<file path="config.mk">
export PLATFORM = ihp-sg13g2
export DESIGN_NAME = mul_unit_flat
export DESIGN_NICKNAME = d
export VERILOG_FILES = /design/src/rtl/mul_unit_if.sv /design/src/rtl/mul_unit.sv /design/src/flat_wrapper.sv
export SDC_FILE = /design/constraint.sdc
export NUM_CORES = 1
export LEC_CHECK = 0
export BUFFER_PORTS_ARGS = -buffer_cell sg13g2_buf_2
export CORE_MARGIN = 20
export CORE_UTILIZATION = 44
export CTS_BUF_LIST = sg13g2_buf_4 sg13g2_buf_8
export CTS_CLUSTER_SIZE = 4
export DETAILED_ROUTE_END_ITERATION = 7
export GPL_TIMING_DRIVEN = 0
export PLACE_DENSITY = 0.64
export SYNTH_ARGS = -nofsm -noshare
export SYNTH_HDL_FRONTEND = slang
export SYNTH_SLANG_ARGS = --single-unit
</file>
<file path="constraint.sdc">
create_clock -name clk -period 3.7 [get_ports clk]
set_input_delay 0.185 -clock clk [delete_from_list [all_inputs] [get_ports clk]]
set_output_delay 0.185 -clock clk [all_outputs]
set_load 0.02 [all_outputs]
</file>
<file path="src/rtl/mul_unit_if.sv">
// Handshake and data bundle between the EX controller and the multiplier.
// Carries start/mulctl/rs1/rs2 in; busy/mul_done/mul_res out.
interface mul_unit_if #(
  parameter int XLEN = 32
);
  logic            start;
  logic [1:0]      mulctl;
  logic [XLEN-1:0] rs1;
  logic [XLEN-1:0] rs2;
  logic            busy;
  logic            mul_done;
  logic [XLEN-1:0] mul_res;

  modport master (
    output start, mulctl, rs1, rs2,
    input  busy, mul_done, mul_res
  );

  modport slave (
    input  start, mulctl, rs1, rs2,
    output busy, mul_done, mul_res
  );
endinterface

</file>
<file path="src/rtl/mul_unit.sv">
// Iterative radix-2 shift-add RV32M multiplier (mul/mulh/mulhsu/mulhu).
// Ports: clk, rst (async high), mu (slave: start/mulctl/rs1/rs2 -> busy/mul_done/mul_res).
module mul_unit #(
  parameter int XLEN = 32
) (
  input logic     clk,
  input logic     rst,
  mul_unit_if.slave mu
);
  localparam int PW = 2 * XLEN;
  localparam int CW = $clog2(XLEN);
  localparam logic [PW-1:0]   ONE_P = PW'(1);
  localparam logic [XLEN-1:0] ONE_X = XLEN'(1);
  localparam logic [CW-1:0]   LAST  = CW'(XLEN - 1);

  typedef enum logic [1:0] {
    IDLE,
    CALC,
    FINISH
  } state_t;

  state_t          state_q;
  state_t          state_d;
  logic [1:0]      ctl_q;
  logic            neg_q;
  logic [PW-1:0]   mcand_q;
  logic [XLEN-1:0] mplier_q;
  logic [PW-1:0]   acc_q;
  logic [CW-1:0]   cnt_q;
  logic [XLEN-1:0] res_q;
  logic            done_q;

  logic            sgn1;
  logic            sgn2;
  logic            neg1;
  logic            neg2;
  logic [XLEN-1:0] abs1;
  logic [XLEN-1:0] abs2;
  logic [PW-1:0]   prod;

  always_comb begin
    sgn1 = 1'b0;
    sgn2 = 1'b0;
    unique case (1'b1)
      (mu.mulctl == 2'b01): begin
        sgn1 = 1'b1;
        sgn2 = 1'b1;
      end
      (mu.mulctl == 2'b10): sgn1 = 1'b1;
      default: ;
    endcase
  end

  // |-2^(XLEN-1)| wraps to itself, which is the right unsigned magnitude
  assign neg1 = sgn1 & mu.rs1[XLEN-1];
  assign neg2 = sgn2 & mu.rs2[XLEN-1];
  assign abs1 = neg1 ? (~mu.rs1 + ONE_X) : mu.rs1;
  assign abs2 = neg2 ? (~mu.rs2 + ONE_X) : mu.rs2;
  assign prod = neg_q ? (~acc_q + ONE_P) : acc_q;

  always_ff @(posedge clk or posedge rst) begin
    if (rst) state_q <= IDLE;
    else     state_q <= state_d;
  end

  always_comb begin
    state_d = state_q;
    unique case (state_q)
      IDLE:    if (mu.start) state_d = CALC;
      CALC:    if (cnt_q == LAST) state_d = FINISH;
      FINISH:  state_d = IDLE;
      default: state_d = IDLE;
    endcase
  end

  always_ff @(posedge clk or posedge rst) begin
    if (rst) begin
      ctl_q    <= '0;
      neg_q    <= 1'b0;
      mcand_q  <= '0;
      mplier_q <= '0;
      acc_q    <= '0;
      cnt_q    <= '0;
      res_q    <= '0;
      done_q   <= 1'b0;
    end else begin
      done_q <= 1'b0;
      unique case (state_q)
        IDLE: begin
          if (mu.start) begin
            ctl_q    <= mu.mulctl;
            neg_q    <= neg1 ^ neg2;
            mcand_q  <= {{XLEN{1'b0}}, abs1};
            mplier_q <= abs2;
            acc_q    <= '0;
            cnt_q    <= '0;
          end
        end
        CALC: begin
          if (mplier_q[0]) acc_q <= acc_q + mcand_q;
          mcand_q  <= mcand_q << 1;
          mplier_q <= mplier_q >> 1;
          cnt_q    <= cnt_q + 1'b1;
        end
        FINISH: begin
          res_q  <= (ctl_q == 2'b00) ? prod[XLEN-1:0]
                                     : prod[PW-1:XLEN];
          done_q <= 1'b1;
        end
        default: ;
      endcase
    end
  end

  assign mu.busy     = (state_q != IDLE);
  assign mu.mul_done = done_q;
  assign mu.mul_res  = res_q;
endmodule

</file>
<file path="src/flat_wrapper.sv">
// flat-port wrapper written by rule: the top's interface ports become plain ports
module mul_unit_flat 
#(
  parameter int XLEN = 32
)
  (clk, rst, mu_start, mu_mulctl, mu_rs1, mu_rs2, mu_busy, mu_mul_done, mu_mul_res);
  mul_unit_if #(.XLEN(XLEN)) mu_i ();
  input logic clk;
  input logic rst;
  input wire logic [$bits(mu_i.start)-1:0] mu_start;
  input wire logic [$bits(mu_i.mulctl)-1:0] mu_mulctl;
  input wire logic [$bits(mu_i.rs1)-1:0] mu_rs1;
  input wire logic [$bits(mu_i.rs2)-1:0] mu_rs2;
  output wire logic [$bits(mu_i.busy)-1:0] mu_busy;
  output wire logic [$bits(mu_i.mul_done)-1:0] mu_mul_done;
  output wire logic [$bits(mu_i.mul_res)-1:0] mu_mul_res;
  assign mu_i.start = mu_start;
  assign mu_i.mulctl = mu_mulctl;
  assign mu_i.rs1 = mu_rs1;
  assign mu_i.rs2 = mu_rs2;
  assign mu_busy = mu_i.busy;
  assign mu_mul_done = mu_i.mul_done;
  assign mu_mul_res = mu_i.mul_res;
  mul_unit #(.XLEN(XLEN)) u_core (.clk(clk), .rst(rst), .mu(mu_i));
endmodule
</file>
==> run summary, run 1 <==
The run finished with clean final reports. In the routed design, unresolved DRC markers number 0. The number of port buffers came out at 94. Synthesized flop and latch total: 203. The run gives 0.02938 mm² as the cell area reported after detailed placement. The total number of placement rows is 65, and the via count of the first global-routing pass is 15068.

In this run the remaining antenna-violating nets after routing total 0. The terminating pin of the worst hold path was u_core.mplier_q[31]$_DFFE_PP0P_. The post-synthesis average cell area is 13.25 µm². For the worst flop-to-flop path, the logic depth is 18. The worst setup path is captured at a flip-flop.

The congestion estimate from routability-driven global placement came to 0.5567. Fill cells in the final layout number 3681. The number of buffers inserted by post-CTS setup repair came out at 0. The clock transition at the registers of the reported paths is 30 ps.

The area of the placeable core is 0.06133 mm². For the tap cell count, the log shows 0. Total power consumption of the routed design: 0.01180 W.

For this run, the top clock speed supported by timing is 0.3184 GHz. Once the floorplan was initialized, standard cells occupied 44.78% of the core. The worst slew margin relative to its limit was 84.04%; the post-synthesis cell type count was 34. After routing the design area is 0.03092 mm².

The number of max-fanout violations in the final report was 0. At the pin with the least slew margin, the transition time is 400.2 ps. The longest clock path from root to sink contains 3 buffers. The x dimension of the die is 289.8 µm. The floorplan step set the die height to 289.8 µm. The area growth from synthesis to layout is 12.60%. The worst hold path passes through 3 cells.

After detailed routing, the average wire length per cell comes to 31.38 µm. At the later pin of the worst-skew pair, clock insertion delay measures 300 ps. The final setup TNS was 0 ps. Setup slack on the critical path of the routed design comes to 559.2 ps.

The clock tree synthesis step divided the H-tree into 3 levels. The library cells used most frequently in the layout, excluding fill and tap cells, are sg13g2_buf_1, sg13g2_o21ai_1, sg13g2_dfrbpq_1, sg13g2_nand2_1, sg13g2_nor2_1. The wire length of the first global-routing pass came out at 110700 µm.

Cells fill 50.42% of the core in the end. Summed over all layers, the global routing overflow is 0. The number of max-slew violations in the final report is 0, and the overall fraction of global-route tracks in use is 11.40%. At the worst endpoint, the required time is 3860 ps. In the final routing, the length of wire on Metal2 measures 35600 µm. IR analysis of the VDD net gives a maximum drop of 14.39 mV. The net total in the final layout is 2445, and the violation count after the first detailed-route iteration is 1145. For the register-to-register setup slack, the log shows 560 ps. The endpoint identified for the worst register-to-register timing path is u_core.mu.mul_res[31]$_DFFE_PP0P_. The clock root buffer was sg13g2_buf_8.

Via density per instance: 6.646. Before CTS, the worst setup slack after placement is 592.2 ps. The tools report the sequential cell area fraction in the yosys report as 36.22%. Summing every instance area after synthesis gives 0.02746 mm². The dominant register cell in the synthesized netlist is sg13g2_dfrbpq_1. Pin placement for this block handled 103 I/O pins. The library cell used most frequently in the layout, excluding fill and tap cells, is sg13g2_buf_1.

Critical register-to-register path startpoint: u_core.acc_q[0]$_DFFE_PP0P_. The post-cts resize count was 0. The worst path needs 3141 ps of the cycle, external delays included.

In this run the power density over the cells is 381.8 mW/mm². TritonCTS built the clock tree. The number of clock buffers added by TritonCTS is 60. Synthesis warning total: 1. The number of optimization iterations in the first detailed-route pass is 7.

Setup violations remaining at the end of the flow were counted as 0. The floorplan step defined a die boundary enclosing 0.08399 mm². The highest layer touched by signal routing is Metal5.

The logs give 15817 for the total via count in the routed design and 2142 for the total nets after synthesis. Entering global routing, the biggest net connects 9 pins. The tools report the post-synthesis cell count as 2073.

The arrival time of data at the critical path endpoint is 3310 ps. Registers take 0.009945 mm². The initial antenna violation count was 0.

Final hold violation count: 0. Detailed placement ended at an HPWL of 60620 µm. The startpoint identified for the worst hold timing path is mu_rs2[31]. The share of layout cells above drive strength 1 works out to 7.899%. 0 antenna diodes ended up in the layout.

The total of hold buffers inserted after clock tree synthesis was 0; the wire length on Metal4 was 6233 µm. Along the worst path, the maximum fanout reaches 8. For this design the static power due to leakage is 2042 nW. The run gives 13.77 ps as the setup clock skew after layout.

The reported max-cap violation count came out at 0. In this run the worst hold path is classified as in2reg. The worst setup path is of the reg2reg kind. Number of clock sinks: 203. Startpoint kind of the worst setup timing path: a flip-flop.

Wire segments on Metal3 add up to 32740 µm in the final route. Setup repair after global routing left no endpoint under its margin. Share of the cycle needed by the critical path after routing: 84.89%.

In the final layout, the multi-input gates occupy 0.01472 mm². The final layout contains routed wiring with a total length of 74680 µm.
## Yosys cell counts, drive strengths merged, types with 47 or more instances
| cell type | instances | share of area, % |
|---|---|---|
| xnor2 | 120 | 6.3 |
| nor3 | 48 | 1.6 |
| nor2 | 161 | 4.3 |
| xor2 | 81 | 4.3 |
| a22oi | 139 | 5.5 |
| inv | 139 | 2.8 |
| dfrbpq | 203 | 36 |
| o21ai | 296 | 9.8 |
| nand2 | 179 | 4.7 |
| buf | 270 | 7.4 |
| a21oi | 94 | 3.1 |
| a21o | 47 | 2.2 |
## state kept, by name, indices dropped and copies added (netlist names)
register,cells
u_core.ctl_q,2
u_core.mplier_q,32
u_core.acc_q,64
u_core.state_q,2
u_core.mu.mul_res,32
u_core.cnt_q,5
u_core.mcand_q,64
u_core.mu.mul_done,1
u_core.neg_q,1
## logic make-up after synthesis
| logic type | after synthesis | synth area share [%] |
|---|---|---|
| DFF | 203 | 36.22 |
| xor gates and xnor gates | 201 | 10.63 |
| and+or+nand+nor | 650 | 20.50 |
| AOI/OAI and AO/OA | 602 | 21.95 |
| buffers and inverters | 409 | 10.17 |
| muxes | 8 | 0.5287 |
## critical path, cell delays in order, from the launching register on
cell,delay [ps]
sg13g2_dfrbpq_1,180
sg13g2_buf_8,90
sg13g2_or4_1,230
sg13g2_nor4_2,170
sg13g2_nand4_1,280
sg13g2_nor4_2,320
sg13g2_nand4_1,170
sg13g2_buf_2,120
sg13g2_or3_1,130
sg13g2_buf_4,90
sg13g2_nand2b_2,110
sg13g2_nand3b_1,120
sg13g2_buf_4,100
sg13g2_nand2b_2,130
sg13g2_or3_1,180
sg13g2_o21ai_1,110
sg13g2_xnor2_1,200
sg13g2_o21ai_1,160
sg13g2_o21ai_1,110
## routing by layer
metal	up-vias	GRT usage (%)
Metal2	7343	27.94
Metal4	9	0.7635
Metal3	732	17.99
Metal5	-	0
Metal1	7733	-
## report_power, final
group | internal (W) | switching [W]
Clock | 0.00128 | 0.000735
Sequential | 0.00410 | 0.000145
Combinational | 0.00191 | 0.00363
## layout make-up
| class | instances | area share (%) |
|---|---|---|
| sequential | 203 | 32.16 |
| timing repair buffer | 241 | 6.209 |
| multi-input combinational | 1461 | 47.61 |
| inverter | 139 | 2.453 |
| clock buffer | 65 | 4.959 |
| clock inverter | 1 | 0.01760 |
| buffer | 270 | 6.584 |
## worst max path at each step
stage / slack [ps] / from / to
4_1_cts: 590 / u_core.acc_q[0]$_DFFE_PP0P_ / u_core.mu.mul_res[31]$_DFFE_PP0P_
2_1_floorplan: 1210 / u_core.acc_q[0]$_DFFE_PP0P_ / u_core.mu.mul_res[31]$_DFFE_PP0P_
3_5_place_dp: 590 / u_core.acc_q[0]$_DFFE_PP0P_ / u_core.mu.mul_res[31]$_DFFE_PP0P_
6_report: 560 / u_core.acc_q[0]$_DFFE_PP0P_ / u_core.mu.mul_res[31]$_DFFE_PP0P_
5_1_grt: 350 / u_core.acc_q[1]$_DFFE_PP0P_ / u_core.mu.mul_res[31]$_DFFE_PP0P_
3_3_place_gp: 640 / rst / u_core.acc_q[50]$_DFFE_PP0P_
## stage by stage
step                hold WS (ps)  cells
floorplan                  263.0   2073
global placement           272.0   2167
detailed placement         276.5   2314
CTS                        42.48   2380
global route               46.33   2380
finish                     72.87   2380
Power figures use the tool's default switching activity.
==> run 2: changes to the inputs <==
--- a/config.mk
+++ b/config.mk
@@ -12,7 +12,7 @@
 export CTS_CLUSTER_SIZE = 4
 export DETAILED_ROUTE_END_ITERATION = 7
 export GPL_TIMING_DRIVEN = 0
-export PLACE_DENSITY = 0.64
+export PLACE_DENSITY = 0.62
 export SYNTH_ARGS = -nofsm -noshare
 export SYNTH_HDL_FRONTEND = slang
 export SYNTH_SLANG_ARGS = --single-unit
==> constraint.sdc (replaced) <==
create_clock -name clk -period 2.9 [get_ports clk]
set_input_delay 0.145 -clock clk [delete_from_list [all_inputs] [get_ports clk]]
set_output_delay 0.145 -clock clk [all_outputs]
set_load 0.02 [all_outputs]
==> run summary, run 2 (synthesized netlist as in run 1, its figures left out) <==
The type of the tightest min-delay check was in2reg (unchanged). Most common library cell in the layout ignoring fill and taps: sg13g2_buf_1 (unchanged). The number of top-level pins is 103 (unchanged), and the share of layout cells above drive strength 1 is 8.558% (was 7.899%).

The logs give 0.3478 GHz (was 0.3184 GHz) for the fmax and 0 (unchanged) for the final hold violation count. The tools report the startpoint kind of the worst setup timing path as a flip-flop (unchanged). Area of combinational cells with multiple inputs: 0.01476 mm² (was 0.01472 mm²). The overall die height was 289.8 µm (unchanged); the worst setup timing slack at the placement stage was -206.6 ps (was 592.2 ps).

For the layout filler cell count, the log shows 3664 (was 3681). The number of max-slew violations in the final report is 0 (unchanged). The logs give 2407 (was 2380) for the final non-filler cell total and 11.56% (was 11.40%) for the overall fraction of global-route tracks in use. The critical register-to-register path startpoint is u_core.acc_q[2]$_DFFE_PP0P_ (was u_core.acc_q[0]$_DFFE_PP0P_). The placed wire-length estimate is 61550 µm (was 60620 µm). The measured slew at the worst slew-check pin works out to 368.5 ps (was 400.2 ps). The net total in the final layout was 2472 (was 2445); the count of placed standard cells including taps was 2313 (was 2314). The number of buffers created by CTS was 60 (unchanged). The tools report the total congestion overflow as 0 (unchanged). The logs give 50.83% (was 50.42%) for the share of the core filled with cells in the final layout and 15165 (was 15068) for the via count of the first global-routing pass. Area of all sequential standard cells: 0.009952 mm² (was 0.009945 mm²). For the net switching component of the power, the log shows 0.005833 W (was 0.004513 W). Setup repair after global routing could not meet its margin everywhere. The violation count after the first detailed-route iteration came out at 1106 (was 1145). The residual antenna-violating net count after detailed routing came out at 0 (unchanged). TritonCTS built the clock tree.

The maximum vdd drop was 13.88 mV (was 14.39 mV). The setup clock skew after layout is 18.93 ps (was 13.77 ps). The shortest period the worst path allows was 2875 ps (was 3141 ps); the clock transition at the registers of the reported paths was 30 ps (about the same). For the wire length of the first global-routing pass, the log shows 111600 µm (was 110700 µm). The reported max-cap violation count came out at 0 (unchanged).

Via density per instance: 6.556 (was 6.646). Clock root buffer: sg13g2_buf_8 (unchanged). The overall die area is 0.08399 mm² (unchanged), and the area added between synthesis and finish is 13.52% (was 12.60%).

The run gives 203 (unchanged) as the number of clock sinks. The worst slew margin relative to its limit came out at 85.30% (was 84.04%). The maximum count of clock buffers along a single path came out at 3 (unchanged). The logs give 15780 (was 15817) for the total via count in the routed design and 0 (unchanged) for the number of max-fanout violations in the final report. Tap cell count: 0 (unchanged). The register-to-register setup slack was 20 ps (was 560 ps); the final setup TNS was 0 ps (unchanged).

The average detailed-routed wire length per instance was 31.59 µm (was 31.38 µm); the minimum setup slack in the final design was 24.65 ps (was 559.2 ps). The final routed wirelength across all metal layers is 76050 µm (was 74680 µm), and the number of optimization iterations in the first detailed-route pass is 5 (was 7). Total number of placement rows: 65 (unchanged).

The tools report the end of the worst register-to-register path as u_core.mu.mul_res[31]$_DFFE_PP0P_ (unchanged). The flow ran to the end, and the final reports show no timing, DRC or antenna violations. Commonest non-fill, non-tap cells in the layout: sg13g2_buf_1, sg13g2_o21ai_1, sg13g2_dfrbpq_1, sg13g2_nand2_1, sg13g2_nor2_1 (unchanged). The run gives 35.8% (was 35.9%) as the fraction of power consumed by sequential logic. Arrival time of data at the critical path endpoint: 3030 ps (was 3310 ps). The x dimension of the die was 289.8 µm (unchanged); the number of port buffers was 94 (unchanged).

Critical path class: reg2reg (unchanged). The combinational power share is 47.1% (was 47.0%). Registers with the most flip-flops: u_core.acc_q: 64 flops, u_core.mcand_q: 64 flops (unchanged).

Depth of the CTS H-tree: 3 (unchanged). For the leakage power total, the log shows 2031 nW (was 2042 nW). Maximum number of pins on one net before global-route repair: 9 (unchanged). The total power density per cell area was 487.1 mW/mm² (was 381.8 mW/mm²). The tools report the critical path capture point type as a flip-flop (unchanged).

The logs give 0 (unchanged) for the total of hold buffers inserted after clock tree synthesis and 0 (unchanged) for the initial antenna violation count. The share of the cycle needed by the critical path after routing was 99.15% (was 84.89%); the initial cell density of the core was 44.78% (unchanged). The highest fanout seen on the critical path is 4 (was 8). The number of endpoints failing setup at the final stage came out at 0 (unchanged).

The final weighted congestion in routability-driven placement is 0.5355 (was 0.5567). The endpoint of the most critical setup path was u_core.mu.mul_res[31]$_DFFE_PP0P_ (unchanged). The depth of the most critical reg-to-reg path is 17 (was 18), and the design internal power is 0.009348 W (was 0.007290 W). Worst-skew pair later-pin latency: 310 ps (was 300 ps). The final antenna diode count came out at 0 (unchanged).

The area of the placeable core was 0.06133 mm² (unchanged); the data required time at the worst endpoint was 3050 ps (was 3860 ps). Launching element of the worst setup path: u_core.acc_q[2]$_DFFE_PP0P_ (was u_core.acc_q[0]$_DFFE_PP0P_). The tools report the portion of total power attributed to the clock network as 17.1% (about the same). The proportion of total power due to net switching is 38.42% (was 38.23%), and the final routed DRC violation total is 0 (unchanged).
## run 2: changes by cell type in the layout (fill, tap and decap cells not counted), moves of 2 or more
cell	before	now
sg13g2_buf_1	400	420
sg13g2_buf_2	106	114
sg13g2_dfrbpq_1	203	199
sg13g2_dfrbpq_2	0	4
sg13g2_nor3_1	47	45
sg13g2_nor3_2	1	3
## run 2: final cells by class
class	instances	area share (%)
flip-flops and latches	203	31.93
plain buffers	263	6.263
clock buffers	65	4.919
inverters	139	2.433
multi-input cells	1461	47.36
clock inverters	1	0.01746
repair buffers	275	7.078
## run 2: power groups by stage
stage / Clock [W] / Combinational, W / Sequential (W)
after global routing: 0.00272 / 0.00782 / 0.00549
after CTS: 0.00259 / 0.00699 / 0.00542
final: 0.00260 / 0.00715 / 0.00544
after detailed placement: 0 / 0.00696 / 0.00545
after floorplan: 0 / 0.00467 / 0.00543
after global placement: 0 / 0.00634 / 0.00546
## run 2: metal layers
layer | vias to the layer above | wire length [µm] | track usage (%)
Metal2 | 7334 | 36160 | 27.58
Metal5 | - | 209 | 0.08535
Metal3 | 653 | 33380 | 18.17
Metal1 | 7779 | - | -
Metal4 | 14 | 6294 | 1.532
## run 2: how the worst min path moves through the flow
stage                                     startpoint                          endpoint  slack [ps]  cells after the start
finish                                    mu_rs2[31]   u_core.mplier_q[31]$_DFFE_PP0P_          30                      3
global route                              mu_rs2[31]   u_core.mplier_q[31]$_DFFE_PP0P_         0.2                      3
CTS                                       mu_rs2[31]   u_core.mplier_q[31]$_DFFE_PP0P_         0.4                      3
detailed placement  u_core.mu.mul_res[4]$_DFFE_PP0P_  u_core.mu.mul_res[4]$_DFFE_PP0P_         280                      2
global placement    u_core.mu.mul_res[4]$_DFFE_PP0P_  u_core.mu.mul_res[4]$_DFFE_PP0P_         270                      2
floorplan                                 mu_rs2[31]   u_core.mplier_q[31]$_DFFE_PP0P_         240                      2
## run 2: per-stage QoR
stage                     total power (W)  cell area [µm²]  hold slack, ps
after floorplan                   0.01010            27460           243.8
after global placement            0.01180            28310           272.1
after detailed placement          0.01241            29370           276.2
after CTS                         0.01499            30950          0.4020
after global routing              0.01603            31170          0.1869
final                             0.01518            31170           34.61
## run 2: worst max-delay path: stages (launching register included)
cell and delay [ps]:
sg13g2_dfrbpq_2 180, sg13g2_buf_8 70, sg13g2_or4_1 200, sg13g2_nor4_2 140, sg13g2_nand4_1 220, sg13g2_nor4_2 230, sg13g2_nand4_1 160, sg13g2_buf_2 110
sg13g2_or3_1 190, sg13g2_nand2b_2 130, sg13g2_nand3b_1 120, sg13g2_buf_4 90, sg13g2_nand2b_2 120, sg13g2_or3_1 180, sg13g2_o21ai_1 120, sg13g2_xnor2_1 230
sg13g2_o21ai_1 140, sg13g2_o21ai_1 120
## run 2: what timing repair did
| item | CTS | global route |
|---|---|---|
| gates resized for setup | 0 | 23 |
| setup buffers | 5 | 30 |
| pin swaps | 10 | 25 |
| endpoints found under the setup margin | 5 | 41 |
==> run 3: changes to the inputs <==
==> constraint.sdc (replaced) <==
create_clock -name clk -period 2.9 [get_ports clk]
set_input_delay 0.58 -clock clk [delete_from_list [all_inputs] [get_ports clk]]
set_output_delay 0.58 -clock clk [all_outputs]
set_load 0.02 [all_outputs]
==> run summary, run 3 (synthesized netlist as in run 1, its figures left out) <==
End of the worst register-to-register path: u_core.mu.mul_res[31]$_DFFE_PP0P_ (unchanged). TritonCTS built the clock tree. The measured slew at the worst slew-check pin is 360.1 ps (was 368.5 ps).

The worst-skew pair later-pin latency was 310 ps (about the same); the x dimension of the die was 289.8 µm (unchanged). The worst setup timing slack at the placement stage was -345.7 ps (was -206.6 ps); the share of the cycle needed by the critical path after routing was 98.55% (was 99.15%). The tools report the violation count after the first detailed-route iteration as 1202 (was 1106). The total congestion overflow is 0 (unchanged). The total number of placement rows was 65 (unchanged). Setup repair after global routing could not meet its margin everywhere. Number of clock sinks: 203 (unchanged). The worst hold margin was 281.7 ps (was 34.61 ps). For the depth of the CTS H-tree, the log shows 3 (unchanged). Design internal power: 0.009349 W (was 0.009348 W). Area added between synthesis and finish: 13.81% (was 13.52%). The tools report the data required time at the worst endpoint as 3060 ps (was 3050 ps). For the number of max-slew violations in the final report, the log shows 0 (unchanged). The final hold violation count came out at 0 (unchanged). The most common library cell in the layout ignoring fill and taps is sg13g2_buf_1 (unchanged). Cell chain of the critical path: or4_1 > nor4_2 > nand4_1 > nor4_2 > nand4_1 > buf_2 > or3_1 > nand2b_2 > nand3b_1 > buf_4 > nand2b_2 > or3_1 > o21ai_1 > xnor2_1 > o21ai_1 > o21ai_1 (was buf_8 > or4_1 > nor4_2 > nand4_1 > nor4_2 > nand4_1 > buf_2 > or3_1 > nand2b_2 > nand3b_1 > buf_4 > nand2b_2 > or3_1 > o21ai_1 > xnor2_1 > o21ai_1 > o21ai_1).

Number of optimization iterations in the first detailed-route pass: 5 (unchanged). For the arrival time of data at the critical path endpoint, the log shows 3010 ps (was 3030 ps). The run gives 0.009952 mm² (unchanged) as the area of all sequential standard cells. The layout filler cell count is 3666 (was 3664), and the overall fraction of global-route tracks in use is 11.57% (was 11.56%). Registers with the most flip-flops: u_core.acc_q: 64 flops, u_core.mcand_q: 64 flops (unchanged). Final non-filler cell total: 2416 (was 2407). The clock root buffer was sg13g2_buf_8 (unchanged).

The total power density per cell area was 485.9 mW/mm² (was 487.1 mW/mm²); the portion of total power attributed to the clock network was 17.1% (about the same). The depth of the most critical reg-to-reg path came out at 16 (was 17). The clock transition at the registers of the reported paths was 30 ps (about the same). Worst path buffer plus inverter count: 2 (was 3). The tools report the start point of the worst min-delay path as u_core.mu.mul_res[4]$_DFFE_PP0P_ (was mu_rs2[31]).

The final antenna diode count is 0 (unchanged). The net switching component of the power was 0.005835 W (was 0.005833 W). Fraction of power consumed by sequential logic: 35.8% (about the same).

The run gives 0 (unchanged) as the residual antenna-violating net count after detailed routing. The final weighted congestion in routability-driven placement is 0.5355 (unchanged), and the shortest period the worst path allows is 2858 ps (was 2875 ps). The minimum setup slack in the final design is 42.06 ps (was 24.65 ps), and the reported max-cap violation count is 0 (unchanged). The leakage power total is 2025 nW (was 2031 nW).

The final routed wirelength across all metal layers is 76190 µm (was 76050 µm), and the proportion of total power due to net switching is 38.43% (was 38.42%). The overall die area is 0.08399 mm² (unchanged), and the number of port buffers is 94 (unchanged). The run gives 47.1% (about the same) as the combinational power share. The run finished with clean final reports. The tools report the terminating pin of the worst hold path as u_core.mu.mul_res[4]$_DFFE_PP0P_ (was u_core.mplier_q[31]$_DFFE_PP0P_). The average detailed-routed wire length per instance is 31.54 µm (was 31.59 µm), and the placed wire-length estimate is 61550 µm (unchanged).

Critical register-to-register path startpoint: u_core.acc_q[0]$_DFFE_PP0P_ (was u_core.acc_q[2]$_DFFE_PP0P_). The number of endpoints failing setup at the final stage is 0 (unchanged), and the net total in the final layout is 2481 (was 2472). The logs give 111600 µm (about the same) for the wire length of the first global-routing pass and 15167 (was 15165) for the via count of the first global-routing pass. The maximum vdd drop was 13.80 mV (was 13.88 mV); the worst slew margin relative to its limit was 85.64% (was 85.30%). The register-to-register setup slack is 40 ps (was 20 ps). The critical path capture point type is a flip-flop (unchanged).

The tools report the count of placed standard cells including taps as 2313 (unchanged). The logs give 15819 (was 15780) for the total via count in the routed design and 0 (unchanged) for the initial antenna violation count. Overall die height: 289.8 µm (unchanged). Commonest non-fill, non-tap cells in the layout: sg13g2_buf_1, sg13g2_o21ai_1, sg13g2_dfrbpq_1, sg13g2_nand2_1, sg13g2_nor2_1 (unchanged). The run gives 103 (unchanged) as the number of top-level pins. The startpoint kind of the worst setup timing path was a flip-flop (unchanged). The area of combinational cells with multiple inputs is 0.01477 mm² (was 0.01476 mm²), and the setup clock skew after layout is 17.77 ps (was 18.93 ps). The highest fanout seen on the critical path came out at 6 (was 4). The largest stage delay on the critical path was 240 ps (was 230 ps). The number of stages on the worst hold path was 2 (was 3). The tools report the area of the placeable core as 0.06133 mm² (unchanged). The maximum count of clock buffers along a single path was 3 (unchanged); the via density per instance was 6.548 (was 6.556).

The share of layout cells above drive strength 1 works out to 8.651% (was 8.558%). The number of buffers created by CTS is 60 (unchanged). Final routed DRC violation total: 0 (unchanged).

The type of the tightest min-delay check was reg2reg (was in2reg). The worst-path cell with the longest stage delay was sg13g2_or4_1 (was sg13g2_nor4_2). The run gives 9 (unchanged) as the maximum number of pins on one net before global-route repair. The run gives 0.3499 GHz (was 0.3478 GHz) as the fmax. Initial cell density of the core: 44.78% (unchanged).

The critical path class was reg2reg (unchanged). Number of max-fanout violations in the final report: 0 (unchanged). The tap cell count was 0 (unchanged). The most used cell along the critical path is sg13g2_o21ai_1 (unchanged). Cell type group with the largest total delay on the critical path: simple AND/OR/NAND/NOR gates (unchanged).
==> run 3: power by group through the flow <==
stage | combinational [W] | clock, W | sequential [W]
6_report | 0.00715 | 0.00260 | 0.00544
5_1_grt | 0.00782 | 0.00272 | 0.00549
4_1_cts | 0.00699 | 0.00259 | 0.00542
3_5_place_dp | 0.00696 | 0 | 0.00545
3_3_place_gp | 0.00634 | 0 | 0.00546
2_1_floorplan | 0.00467 | 0 | 0.00543
==> run 3: cell type report <==
| cell class | count | share of cell area, % |
|---|---|---|
| Clock buffer | 65 | 4.906 |
| Inverter | 139 | 2.427 |
| Multi-Input combinational cell | 1461 | 47.28 |
| Sequential cell | 203 | 31.85 |
| Clock inverter | 1 | 0.01742 |
| Buffer | 263 | 6.253 |
| Timing Repair Buffer | 284 | 7.275 |
==> run 3: worst max-delay path by stage <==
stage | from | endpoint | slack [ps] | cells past startpoint
floorplan | mu_rs2[0] | u_core.mplier_q[30]$_DFFE_PP0P_ | 230 | 16
global placement | rst | u_core.acc_q[51]$_DFFE_PP0P_ | -620 | 2
global route | u_core.acc_q[0]$_DFFE_PP0P_ | u_core.mu.mul_res[31]$_DFFE_PP0P_ | -90 | 16
detailed placement | mu_rs1[1] | u_core.mcand_q[30]$_DFFE_PP0P_ | -350 | 19
finish | u_core.acc_q[0]$_DFFE_PP0P_ | u_core.mu.mul_res[31]$_DFFE_PP0P_ | 40 | 16
CTS | u_core.acc_q[0]$_DFFE_PP0P_ | u_core.mu.mul_res[31]$_DFFE_PP0P_ | -70 | 18
==> run 3: what timing repair did <==
item	in CTS	in global routing
pin swaps	11	29
setup buffers	7	37
setup endpoints to repair	8	46
hold endpoints to repair	0	0
resized for setup	0	25
hold buffers	0	0
==> run 3: tightest hold or removal path: stages, from the launching register on <==
cell and delay (ps):
sg13g2_dfrbpq_1 170, sg13g2_nand2_1 30, sg13g2_o21ai_1 40
==> run 3: through the flow <==
step | instance area (µm²) | power [W] | TNS [ps] | util, %
5_1_grt | 31250 | 0.01603 | -191.4 | 50.96
2_1_floorplan | 27460 | 0.01010 | 0 | -
3_5_place_dp | 29370 | 0.01241 | -2250 | 47.90
6_report | 31250 | 0.01519 | 0 | 50.96
3_3_place_gp | 28310 | 0.01180 | -99730 | 46.17
4_1_cts | 30970 | 0.01499 | -71.52 | 50.49
==> run 3: per-layer routing <==
layer | GRT usage, % | share of wire (%) | routed length, µm
Metal4 | 1.532 | 8.1 | 6176
Metal3 | 18.17 | 44 | 33280
Metal2 | 27.59 | 48 | 36450
Metal5 | 0.08535 | 0.37 | 279
